File: src/rtl/uart_tx_fifo.sv
// rtl/uart_tx_fifo.sv - buffered UART transmitter: FIFO plus back-to-back serialiser
// The line is driven from a flop; popped bytes live in the shift register so the FIFO can refill.
module uart_tx_fifo #(
  parameter int CLK_FREQ_HZ = 10000000,
  parameter int BAUD_RATE   = 1000000,
  parameter int DATA_BITS   = 8,
  parameter int PARITY      = 0,
  parameter int STOP_BITS   = 1,
  parameter int FIFO_DEPTH  = 16
) (
  input  logic                        clk,
  input  logic                        resetn,
  input  logic [DATA_BITS-1:0]        i_data,
  input  logic                        i_valid,
  output logic                        o_ready,
  output logic                        o_busy,
  output logic [$clog2(FIFO_DEPTH):0] o_level,
  output logic                        o_overflow,
  input  logic                        i_clr_ovf,
  output logic                        o_uart_tx
);
  localparam int DIV = CLK_FREQ_HZ / BAUD_RATE;
  localparam int AW  = $clog2(FIFO_DEPTH);
  localparam int LW  = AW + 1;
  localparam int CW  = $clog2(2 * DIV);
  localparam int BW  = $clog2(DATA_BITS);
  localparam logic [CW-1:0] BIT_END  = CW'(DIV - 1);
  localparam logic [CW-1:0] STOP_END = CW'(STOP_BITS * DIV - 1);
  localparam logic [BW-1:0] LAST_BIT = BW'(DATA_BITS - 1);
  localparam logic [LW-1:0] FULL     = LW'(FIFO_DEPTH);

  typedef enum logic [2:0] {S_IDLE, S_START, S_DATA, S_PARITY, S_STOP} state_t;

  state_t               state;
  logic [DATA_BITS-1:0] mem [FIFO_DEPTH];
  logic [AW-1:0]        wr_ptr, rd_ptr;
  logic [LW-1:0]        count;
  logic [CW-1:0]        cnt;
  logic [BW-1:0]        bit_idx;
  logic [DATA_BITS-1:0] shreg;
  logic                 par_bit;
  logic                 tx;
  logic                 push, pop, head_par;
  logic [DATA_BITS-1:0] head;

  assign o_ready   = (count != FULL);
  assign o_level   = count;
  assign o_busy    = (state != S_IDLE) || (count != '0);
  assign o_uart_tx = tx;

  assign push     = i_valid && o_ready;
  assign head     = mem[rd_ptr];
  assign head_par = (^head) ^ (PARITY == 2);
  // Pops use the registered count, so a byte pushed into an empty FIFO waits one cycle.
  assign pop      = (count != '0) &&
                    ((state == S_IDLE) || (state == S_STOP && cnt == STOP_END));

  always_ff @(posedge clk) begin
    if (push) mem[wr_ptr] <= i_data;
  end

  always_ff @(posedge clk) begin
    if (!resetn) begin
      wr_ptr     <= '0;
      rd_ptr     <= '0;
      count      <= '0;
      o_overflow <= 1'b0;
    end else begin
      if (push) wr_ptr <= wr_ptr + 1'b1;
      if (pop)  rd_ptr <= rd_ptr + 1'b1;
      case ({push, pop})
        2'b10:   count <= count + 1'b1;
        2'b01:   count <= count - 1'b1;
        default: count <= count;
      endcase
      // A dropped push takes priority over a clear in the same cycle.
      if (i_valid && !o_ready) o_overflow <= 1'b1;
      else if (i_clr_ovf)      o_overflow <= 1'b0;
    end
  end

  always_ff @(posedge clk) begin
    if (!resetn) begin
      state   <= S_IDLE;
      cnt     <= '0;
      bit_idx <= '0;
      shreg   <= '0;
      par_bit <= 1'b0;
      tx      <= 1'b1;
    end else begin
      case (state)
        S_IDLE: begin
          if (pop) begin
            shreg   <= head;
            par_bit <= head_par;
            cnt     <= '0;
            state   <= S_START;
            tx      <= 1'b0;
          end
        end
        S_START: begin
          if (cnt == BIT_END) begin
            cnt     <= '0;
            bit_idx <= '0;
            state   <= S_DATA;
            tx      <= shreg[0];
          end else begin
            cnt <= cnt + 1'b1;
          end
        end
        S_DATA: begin
          if (cnt == BIT_END) begin
            cnt <= '0;
            if (bit_idx == LAST_BIT) begin
              if (PARITY != 0) begin
                state <= S_PARITY;
                tx    <= par_bit;
              end else begin
                state <= S_STOP;
                tx    <= 1'b1;
              end
            end else begin
              bit_idx <= bit_idx + 1'b1;
              shreg   <= shreg >> 1;
              tx      <= shreg[1];
            end
          end else begin
            cnt <= cnt + 1'b1;
          end
        end
        S_PARITY: begin
          if (cnt == BIT_END) begin
            cnt   <= '0;
            state <= S_STOP;
            tx    <= 1'b1;
          end else begin
            cnt <= cnt + 1'b1;
          end
        end
        S_STOP: begin
          if (cnt == STOP_END) begin
            cnt <= '0;
            if (pop) begin
              shreg   <= head;
              par_bit <= head_par;
              state   <= S_START;
              tx      <= 1'b0;
            end else begin
              state <= S_IDLE;
              tx    <= 1'b1;
            end
          end else begin
            cnt <= cnt + 1'b1;
          end
        end
        default: begin
          state <= S_IDLE;
          tx    <= 1'b1;
        end
      endcase
    end
  end
endmodule
File: config.mk
export PLATFORM = asap7
export DESIGN_NAME = uart_tx_fifo
export DESIGN_NICKNAME = d
export VERILOG_FILES = /design/src/rtl/uart_tx_fifo.sv
export SDC_FILE = /design/constraint.sdc
export NUM_CORES = 1
export LEC_CHECK = 0
export ABC_CLOCK_PERIOD_IN_PS = 650
export BUFFER_PORTS_ARGS = -buffer_cell BUFx4_ASAP7_75t_R
export CAP_MARGIN = 20
export CORE_MARGIN = 1.5
export CORE_UTILIZATION = 48
export CORNER = WC
export CTS_CLUSTER_SIZE = 16
export DETAILED_ROUTE_END_ITERATION = 12
export GPL_ROUTABILITY_DRIVEN = 0
export HOLD_SLACK_MARGIN = 2.0
export PLACE_DENSITY = 0.64
export SLEW_MARGIN = 20
export SYNTH_ARGS = -nofsm -noshare
export SYNTH_HDL_FRONTEND = slang
export SYNTH_SLANG_ARGS = --single-unit
File: constraint.sdc
# times in ps, capacitances in fF
create_clock -name clk -period 650 [get_ports clk]
set_clock_uncertainty 10 [all_clocks]
set_input_delay 0 -clock clk [delete_from_list [all_inputs] [get_ports clk]]
set_output_delay 0 -clock clk [all_outputs]
set_load 1 [all_outputs]
==> results.cfg, run 1 <==
[power_and_ir_drop]
ir_drop_mv = 3.11
p_leak_nw = 1520
power_density_mw_per_mm2 = 7630

[synth]
mappedNetlistArea_um2 = 118
synth_top_area_share_pct = 40.9
synth_compound_area_share_pct = 21.3
synth_area_leaders = DFFHQNx1, NOR2x1, AO21x1
synthXorXnorAreaFrac_pct = 1.63
yosysWarnings = 1
synthArstFlopShare_pct = 0
synthSimpleGateAreaFrac_pct = 25.9
synth_comb_area_leader = simple AND/OR/NAND/NOR gates
synth_fp_nets = 919
syn_inst = 905
synth_ff_type = DFFHQNx1
yosys.area_share.adder_pct = 0.345
ys_seq_area_share_pct = 40.9
ys_ff_latch = 166
synth_largest_area_cell = DFFHQNx1
synth.avg_cell_area_um2 = 0.131
post_synth_num_cell_types = 41

[clock_tree]
insertion_delay_ps = 127
postCtsSetupRepairBufs = 0
cts_tree = built
cts.clk_slew.worst_paths_ps = 27
cts_resized = 0
cts_max_level = 4
clock_path_buffers = 2
clock-sinks = 166
ctsHoldBuffers = 33
numCtsBuffers = 17
cts_root_buffer = BUFx4

[place]
hpwl_um = 1370
portBuffers = 20

[floorplanning]
start_util_pct = 49.1
pin_count = 21
die_height_um = 18.7
row_count = 57
core_um2 = 241
fp.dieArea_um2 = 350
chipWidth_um = 18.7

[grt]
grt-ovfl-total = 0
grt_max_degree = 41
grt_pass1_vias = 6567
grt_usage_pct = 7.51
grt_pass1_wl_um = 3340

[sta]
slew_viol_final = 0
rsz0062_at_grt = no
final.period_utilization_pct = 93.0
relSlewSlack_pct = 28.6
final-hold-violation-count = 0
final-setup-viol-count = 0
max_freq_mhz = 1650
period_needed_ps = 605
setup-tns-final_ps = 0
tightest_slew_ps = 229

[route]
routedWlPerCell_um = 2.04
ant_nets = 0
drt-total-wl_um = 2140
drc = 0
drtIter0Drc = 128
vias = 7339
first_pass_iters = 2
vias_per_cell = 7.00

[final_layout]
final_common_cell = DFFHQNx1
n_fill_cell = 1264
antennaDiodeCount = 0
area_growth_pct = 7.18
fin_nets = 937
mostFrequentLayoutCells = DFFHQNx1, NOR2x1, AO21x1
drive_gt1_share_pct = 28.6
postLayoutCoreUtil_pct = 52.6

[job]
max_cap_violations = 0

[run_status]
status = complete, no violations

[critical_path]
crit_path_max_fanout = 6
worst_setup_path_end_kind = flip-flop
cp-start-kind = flip-flop
worst-setup-path-type = reg -> reg
crit_arrival_ps = 719
worst-endpoint-required_ps = 764

[worst_hold_path]
hold_path.class = in -> reg
cells by family (layout without fill, tap and decap cells):
| group | Yosys count | after routing |
|---|---|---|
| flops | 166 | 166 |
| buf+inv | 149 | 179 |
| compound gates | 244 | 244 |
| fa+ha+maj | 2 | 2 |
| xor+xnor | 12 | 12 |
| simple gates | 332 | 332 |
metal layers:
layer | GRT usage [%] | vias up | routed length, µm
M7 | 0 | - | 0
M6 | 0 | 0 | 0
M1 | - | 3045 | -
M3 | 15.0 | 239 | 1040
M5 | 1.14 | 0 | 27
M2 | 18.4 | 4027 | 956
M4 | 1.91 | 28 | 121
sequential cells by signal (all words and copies together), names as in the netlist, 3 cells and up, named ones only:
signal and flops:
cnt 5, mem 128, o_level 5, rd_ptr 4, state 3, bit_idx 3, shreg 8, wr_ptr 4
where the power goes:
part | internal, mW | leakage (nW) | switching (mW)
clock | 0.132 | 123 | 0.105
combinational | 0.196 | 872 | 0.164
sequential | 0.327 | 520 | 0.0407
path summary, 6_finish.rpt:
path              startpoint         end  slack (ps)  cells after the start
hold / removal     i_data[7]   mem[4][7]           6                      4
hold reg to reg   mem[15][0]  mem[15][0]          87                      2
setup / recovery  o_level[3]  o_level[3]          45                     10
setup reg to reg  o_level[3]  o_level[3]          45                     10
synthesized netlist by cell type, types with 2 or more instances:
cell type / count
AND5x2: 4
AO21x1: 118
NAND2x2: 2
NOR2x1: 129
AND3x1: 33
OA222x2: 5
BUFx2: 39
OR2x2: 4
OR4x1: 2
XNOR2x2: 8
XOR2x2: 4
OAI22x1: 3
AO32x1: 9
NAND2x1: 67
INVx1: 72
BUFx6f: 16
AND4x1: 6
AO21x2: 16
AOI21x1: 22
OA211x2: 48
FAx1: 2
BUFx12f: 9
BUFx3: 10
OAI21x1: 5
AND2x4: 2
OR3x1: 30
NOR3x1: 3
OA21x2: 15
AND3x2: 3
DFFHQNx1: 166
AND2x2: 43
critical path, stage by stage, from the launching register on:
cell	delay, ps
DFFHQNx1	110
AND5x2	86
NOR2x2	35
AND3x1	50
FAx1	58
INVx1	34
FAx1	51
AND4x1	58
AO21x1	27
XNOR2x2	53
AND2x2	29
stage by stage:
stage	std cells	setup WS (ps)	area [µm²]	hold WS [ps]	power [mW]
finish	1049	45.2	127	6.02	0.968
global route	1049	20.9	127	2.70	1.00
CTS	1047	47.1	127	2.47	0.972
detailed placement	983	48.4	117	42.0	0.735
global placement	983	62.2	117	41.1	0.734
floorplan	905	84.9	118	2.72	0.709
cell type report:
class | instances | area [µm²] | share of cell area [%]
clock buffer | 20 | 4.68 | 3.69
tap | 114 | 3.32 | 2.62
multi-input combinational | 590 | 58.1 | 45.8
inverter | 74 | 3.30 | 2.60
clock inverter | 11 | 2.99 | 2.36
sequential | 166 | 48.4 | 38.2
timing repair buffer | 74 | 6.01 | 4.74
(Power assumes the default switching activity.)
==> run 2, diff against run 1 <==
- PLACE_DENSITY: 0.64 -> 0.65
==> run 2 against run 1 <==
- clock power about the same
- clock-buffer cell count unchanged
- critical path depth did not move
- die area unchanged
- largest cell class unchanged
- wire length fell by 2.3%
- cell area grew 0.11%
- critical path type unchanged
- via count is 0.20% lower
- sequential power barely moved
- maximum frequency is 0.80% higher
- global-route usage decreased by 0.18 points
- setup slack better by 4.8 ps
- first-iteration DRC count increased by 15%
==> results.cfg, run 2 (synthesis gave the netlist of run 1 again) <==
[route]
drc = 0
first_pass_iters = 4
drt-total-wl_um = 2090
vias_per_cell = 6.94
vias = 7324
ant_nets = 0
routedWlPerCell_um = 1.98
drtIter0Drc = 147

[clock_tree]
cts_max_level = 4
numCtsBuffers = 17
insertion_delay_ps = 126
cts_resized = 0
cts_root_buffer = BUFx4
clock_path_buffers = 2
clock-sinks = 166
cts_tree = built
cts.clk_slew.worst_paths_ps = 27

[final_layout]
area_growth_pct = 7.30
final-seq-area_um2 = 48.4
fin_nets = 943
largest_reg_flops = 128
antennaDiodeCount = 0
postLayoutCoreUtil_pct = 52.7
drive_gt1_share_pct = 29.1
multi_input_area_um2 = 58.1
mostFrequentLayoutCells = DFFHQNx1, NOR2x1, AO21x1
largest_registers = mem (128), shreg (8)
top_register = mem
final_common_cell = DFFHQNx1
n_fill_cell = 1273

[sta]
final-hold-violation-count = 0
tightest_slew_ps = 224
period_needed_ps = 600
rsz0062_at_grt = no
relSlewSlack_pct = 29.9
slew_viol_final = 0
setup-tns-final_ps = 0
final.period_utilization_pct = 92.3
final-setup-viol-count = 0
max_freq_mhz = 1670

[run_status]
status = complete, no violations

[power_and_ir_drop]
p_leak_nw = 1520
p_switching_mw = 0.313
pwr-share-comb_pct = 37.6
netSwitchingFraction_pct = 32.1
ir_drop_mv = 3.70
internal_power_mw = 0.660
power_frac_seq_pct = 38.1
power_density_mw_per_mm2 = 7670
clkPwrFrac_pct = 24.3

[floorplanning]
start_util_pct = 49.1
core_um2 = 241
chipWidth_um = 18.7
pin_count = 21
die_height_um = 18.7
row_count = 57
fp.dieArea_um2 = 350

[worst_hold_path]
hold_path.class = in -> reg

[critical_path]
slowest_stage = DFFHQNx1
cp_cell_sequence = AND5x2 -> NOR2x2 -> AND3x1 -> FAx1 -> INVx1 -> FAx1 -> AND4x1 -> AO21x1 -> XNOR2x2 -> AND2x2
worst-endpoint-required_ps = 763
crit_arrival_ps = 713
worst_setup_path_end_kind = flip-flop
cpMostUsedCell = FAx1
max_stage_delay_ps = 110
worst-setup-path-type = reg -> reg
cp-start-kind = flip-flop
crit_path_max_fanout = 6

[place]
portBuffers = 20
hpwl_um = 1330

[job]
max_cap_violations = 0

[grt]
grt_pass1_vias = 6533
grt_usage_pct = 7.33
grt_pass1_wl_um = 3300
grt_max_degree = 56
grt-ovfl-total = 0
[run 2: cell count changes in the layout (fill, tap and decap cells not counted)]
cell	change
BUFx2	+5
BUFx6f	+1
CKINVDCx10	+1
CKINVDCx5p33	-1
CKINVDCx6p67	-1
CKINVDCx8	-1
INVx3	+1
INVx5	+2
[run 2: timing repair]
action                    4_1_cts  5_1_grt
hold endpoints to repair      166        3
setup buffers                   0        0
hold buffers                   40        2
[run 2: power groups by stage]
stage / logic (mW) / registers (mW) / clock network, mW
floorplan: 0.338 / 0.371 / 0
global placement: 0.358 / 0.379 / 0
detailed placement: 0.358 / 0.380 / 0
CTS: 0.367 / 0.371 / 0.240
global route: 0.386 / 0.374 / 0.247
finish: 0.366 / 0.371 / 0.237
[run 2: worst max-delay path: cells and delay by family, from the launching register on]
kind	cells	cell delay, ps
adders and majority gates	2	105
and+or+nand+nor	5	257
DFF	1	110
buffers and inverters	1	33
AOI/OAI and AO/OA	1	27
xor gates and xnor gates	1	54
[run 2: layer usage]
layer	share of wire (%)	routed length, µm	up-vias	global-route usage (%)
M7	0	0	-	0
M1	-	-	3059	-
M2	45	936	3972	18.2
M3	47	990	265	14.4
M5	1.6	34	0	1.37
M4	6.2	129	28	1.75
M6	0	0	0	0
[run 2: worst paths after layout]
kind	endpoint	cells after the start	from	slack, ps
min reg2reg	flip-flop	2	rd_ptr[2]	85
max reg2reg	o_level[3]	10	o_level[3]	50
min	o_overflow	7	i_valid	27
max	o_level[3]	10	o_level[3]	50
[run 2: cell type report]
class / instances / area share, %
clock inverters: 12 / 2.07
inverters: 74 / 2.59
repair buffers: 80 / 5.13
flip-flops and latches: 166 / 38.1
clock buffers: 20 / 3.69
multi-input cells: 590 / 45.8
well taps: 114 / 2.62
[run 2: metrics by stage]
step / std cells / area, µm² / hold slack [ps] / worst slack [ps] / power (mW)
after global routing: 1056 / 127 / 23.4 / 27.6 / 1.01
after global placement: 982 / 117 / 40.9 / 63.5 / 0.737
after detailed placement: 982 / 117 / 41.5 / 53.2 / 0.737
final: 1056 / 127 / 26.7 / 50.0 / 0.975
after CTS: 1054 / 127 / 2.33 / 50.8 / 0.978
after floorplan: 905 / 118 / 2.72 / 84.9 / 0.709
==> run 3, diff against run 2 <==
- PLACE_DENSITY: 0.65 -> 0.66
==> run 3 against run 2 <==
- via count increased by 0.55%
- non-clock buffer count grew 1
- largest cell class unchanged
- setup slack worse by 0.10 ps
- critical path type unchanged
- sequential power about the same
- core utilization about the same
==> results.cfg, run 3 (synthesis gave the netlist of run 1 again) <==
[job]
max_cap_violations = 0

[final_layout]
drive_gt1_share_pct = 29.1
top_register = mem
stdcell_count = 1056
largest_registers = mem (128), shreg (8)
mostFrequentLayoutCells = DFFHQNx1, NOR2x1, AO21x1
fin_nets = 944
postLayoutCoreUtil_pct = 52.7
largest_reg_flops = 128
final_common_cell = DFFHQNx1
area_growth_pct = 7.24
antennaDiodeCount = 0

[sta]
final-setup-viol-count = 0
final.period_utilization_pct = 92.3
slew_viol_final = 0
max_freq_mhz = 1670
relSlewSlack_pct = 28.4
final-hold-violation-count = 0
period_needed_ps = 600
rsz0062_at_grt = no
tightest_slew_ps = 229
setup-tns-final_ps = 0

[worst_hold_path]
whs_path_depth = 7
hold_path.class = in -> reg
holdCritStartpoint = i_clr_ovf
hold_end = o_overflow

[route]
drtIter0Drc = 164
vias_per_cell = 6.97
routedWlPerCell_um = 1.99
drt-total-wl_um = 2100
drc = 0
first_pass_iters = 4
vias = 7364
ant_nets = 0

[clock_tree]
numCtsBuffers = 17
clock_path_buffers = 2
cts_tree = built
cts_resized = 0
cts_root_buffer = BUFx4
insertion_delay_ps = 129
clock-sinks = 166
cts.clk_slew.worst_paths_ps = 27
cts_max_level = 4

[floorplanning]
pin_count = 21
start_util_pct = 49.1
chipWidth_um = 18.7
row_count = 57
die_height_um = 18.7
fp.dieArea_um2 = 350
core_um2 = 241

[critical_path]
worst_setup_path_end_kind = flip-flop
r2r-start = o_level[3]
r2r_cells = 10
worst-path-buf-inv = 1
slowest_stage = DFFHQNx1
worst-endpoint-required_ps = 764
crit_path_max_fanout = 6
max_stage_delay_ps = 109
cpMostUsedCell = FAx1
cp_top_family = simple AND/OR/NAND/NOR gates
cp_cell_sequence = AND5x2 -> NOR2x2 -> AND3x1 -> FAx1 -> INVx1 -> FAx1 -> AND4x1 -> AO21x1 -> XNOR2x2 -> AND2x2
crit_arrival_ps = 714
cp-start-kind = flip-flop
r2r_setup_slack_ps = 50
rr_endpoint = o_level[3]
worst-setup-path-type = reg -> reg

[place]
portBuffers = 20
dpl.cell_count = 983
hpwl_um = 1340

[power_and_ir_drop]
p_leak_nw = 1520
ir_drop_mv = 3.15
p_total_mw = 0.965
power_density_mw_per_mm2 = 7600

[grt]
grt_max_degree = 42
grt_pass1_wl_um = 3330
grt_pass1_vias = 6525
grt_usage_pct = 7.38
grt-ovfl-total = 0

[run_status]
status = complete, no violations
run 3: cell type report:
| class | count | area (µm²) |
|---|---|---|
| timing repair buffer | 81 | 6.65 |
| multi-input combinational | 590 | 58.1 |
| tap | 114 | 3.32 |
| fill | 1263 | 114 |
| sequential | 166 | 48.4 |
| clock inverter | 11 | 2.42 |
| clock buffer | 20 | 4.68 |
| inverter | 74 | 3.30 |
run 3: per-layer routing:
metal	GRT usage [%]	share of wire (%)	routed length, µm	up-vias
M1	-	-	-	3060
M2	17.9	43	911	4019
M3	14.7	49	1030	255
M4	1.75	5.8	121	30
M5	1.54	1.6	34	0
M6	0	0	0	0
M7	0	0	0	-
run 3: through the flow:
step	hold slack [ps]	setup WS (ps)	cell area, µm²
floorplan	2.72	84.9	118
global placement	42.1	64.3	117
detailed placement	42.2	51.6	117
CTS	3.22	48.8	127
global route	5.29	25.8	127
finish	8.70	49.9	127
run 3: worst max-delay path by stage:
stage | startpoint | endpoint | depth (start not counted)
finish | o_level[3] | o_level[3] | 10
global route | o_level[3] | o_level[3] | 10
CTS | o_level[3] | o_level[3] | 10
detailed placement | o_level[3] | o_level[3] | 10
global placement | o_level[3] | o_level[3] | 10
floorplan | o_level[3] | o_level[3] | 10
run 3: where the power goes:
group | total, mW | internal [mW] | switching, mW | leakage, nW
registers | 0.370 | 0.327 | 0.0419 | 520
logic | 0.365 | 0.198 | 0.166 | 885
clock network | 0.230 | 0.130 | 0.100 | 119
run 3: what timing repair did:
action,CTS,global route
setup buffers,0,0
endpoints found under the setup margin,0,0
hold buffers,42,0
endpoints found under the hold margin,166,0
run 3: worst reg2reg max path, delay by kind of cell, from the launching register on:
kind	cells	stage delay, ps
AOI/OAI and AO/OA	1	28
xor gates and xnor gates	1	53
adders and majority gates	2	106
buffers and inverters	1	33
DFF	1	109
and+or+nand+nor	5	260
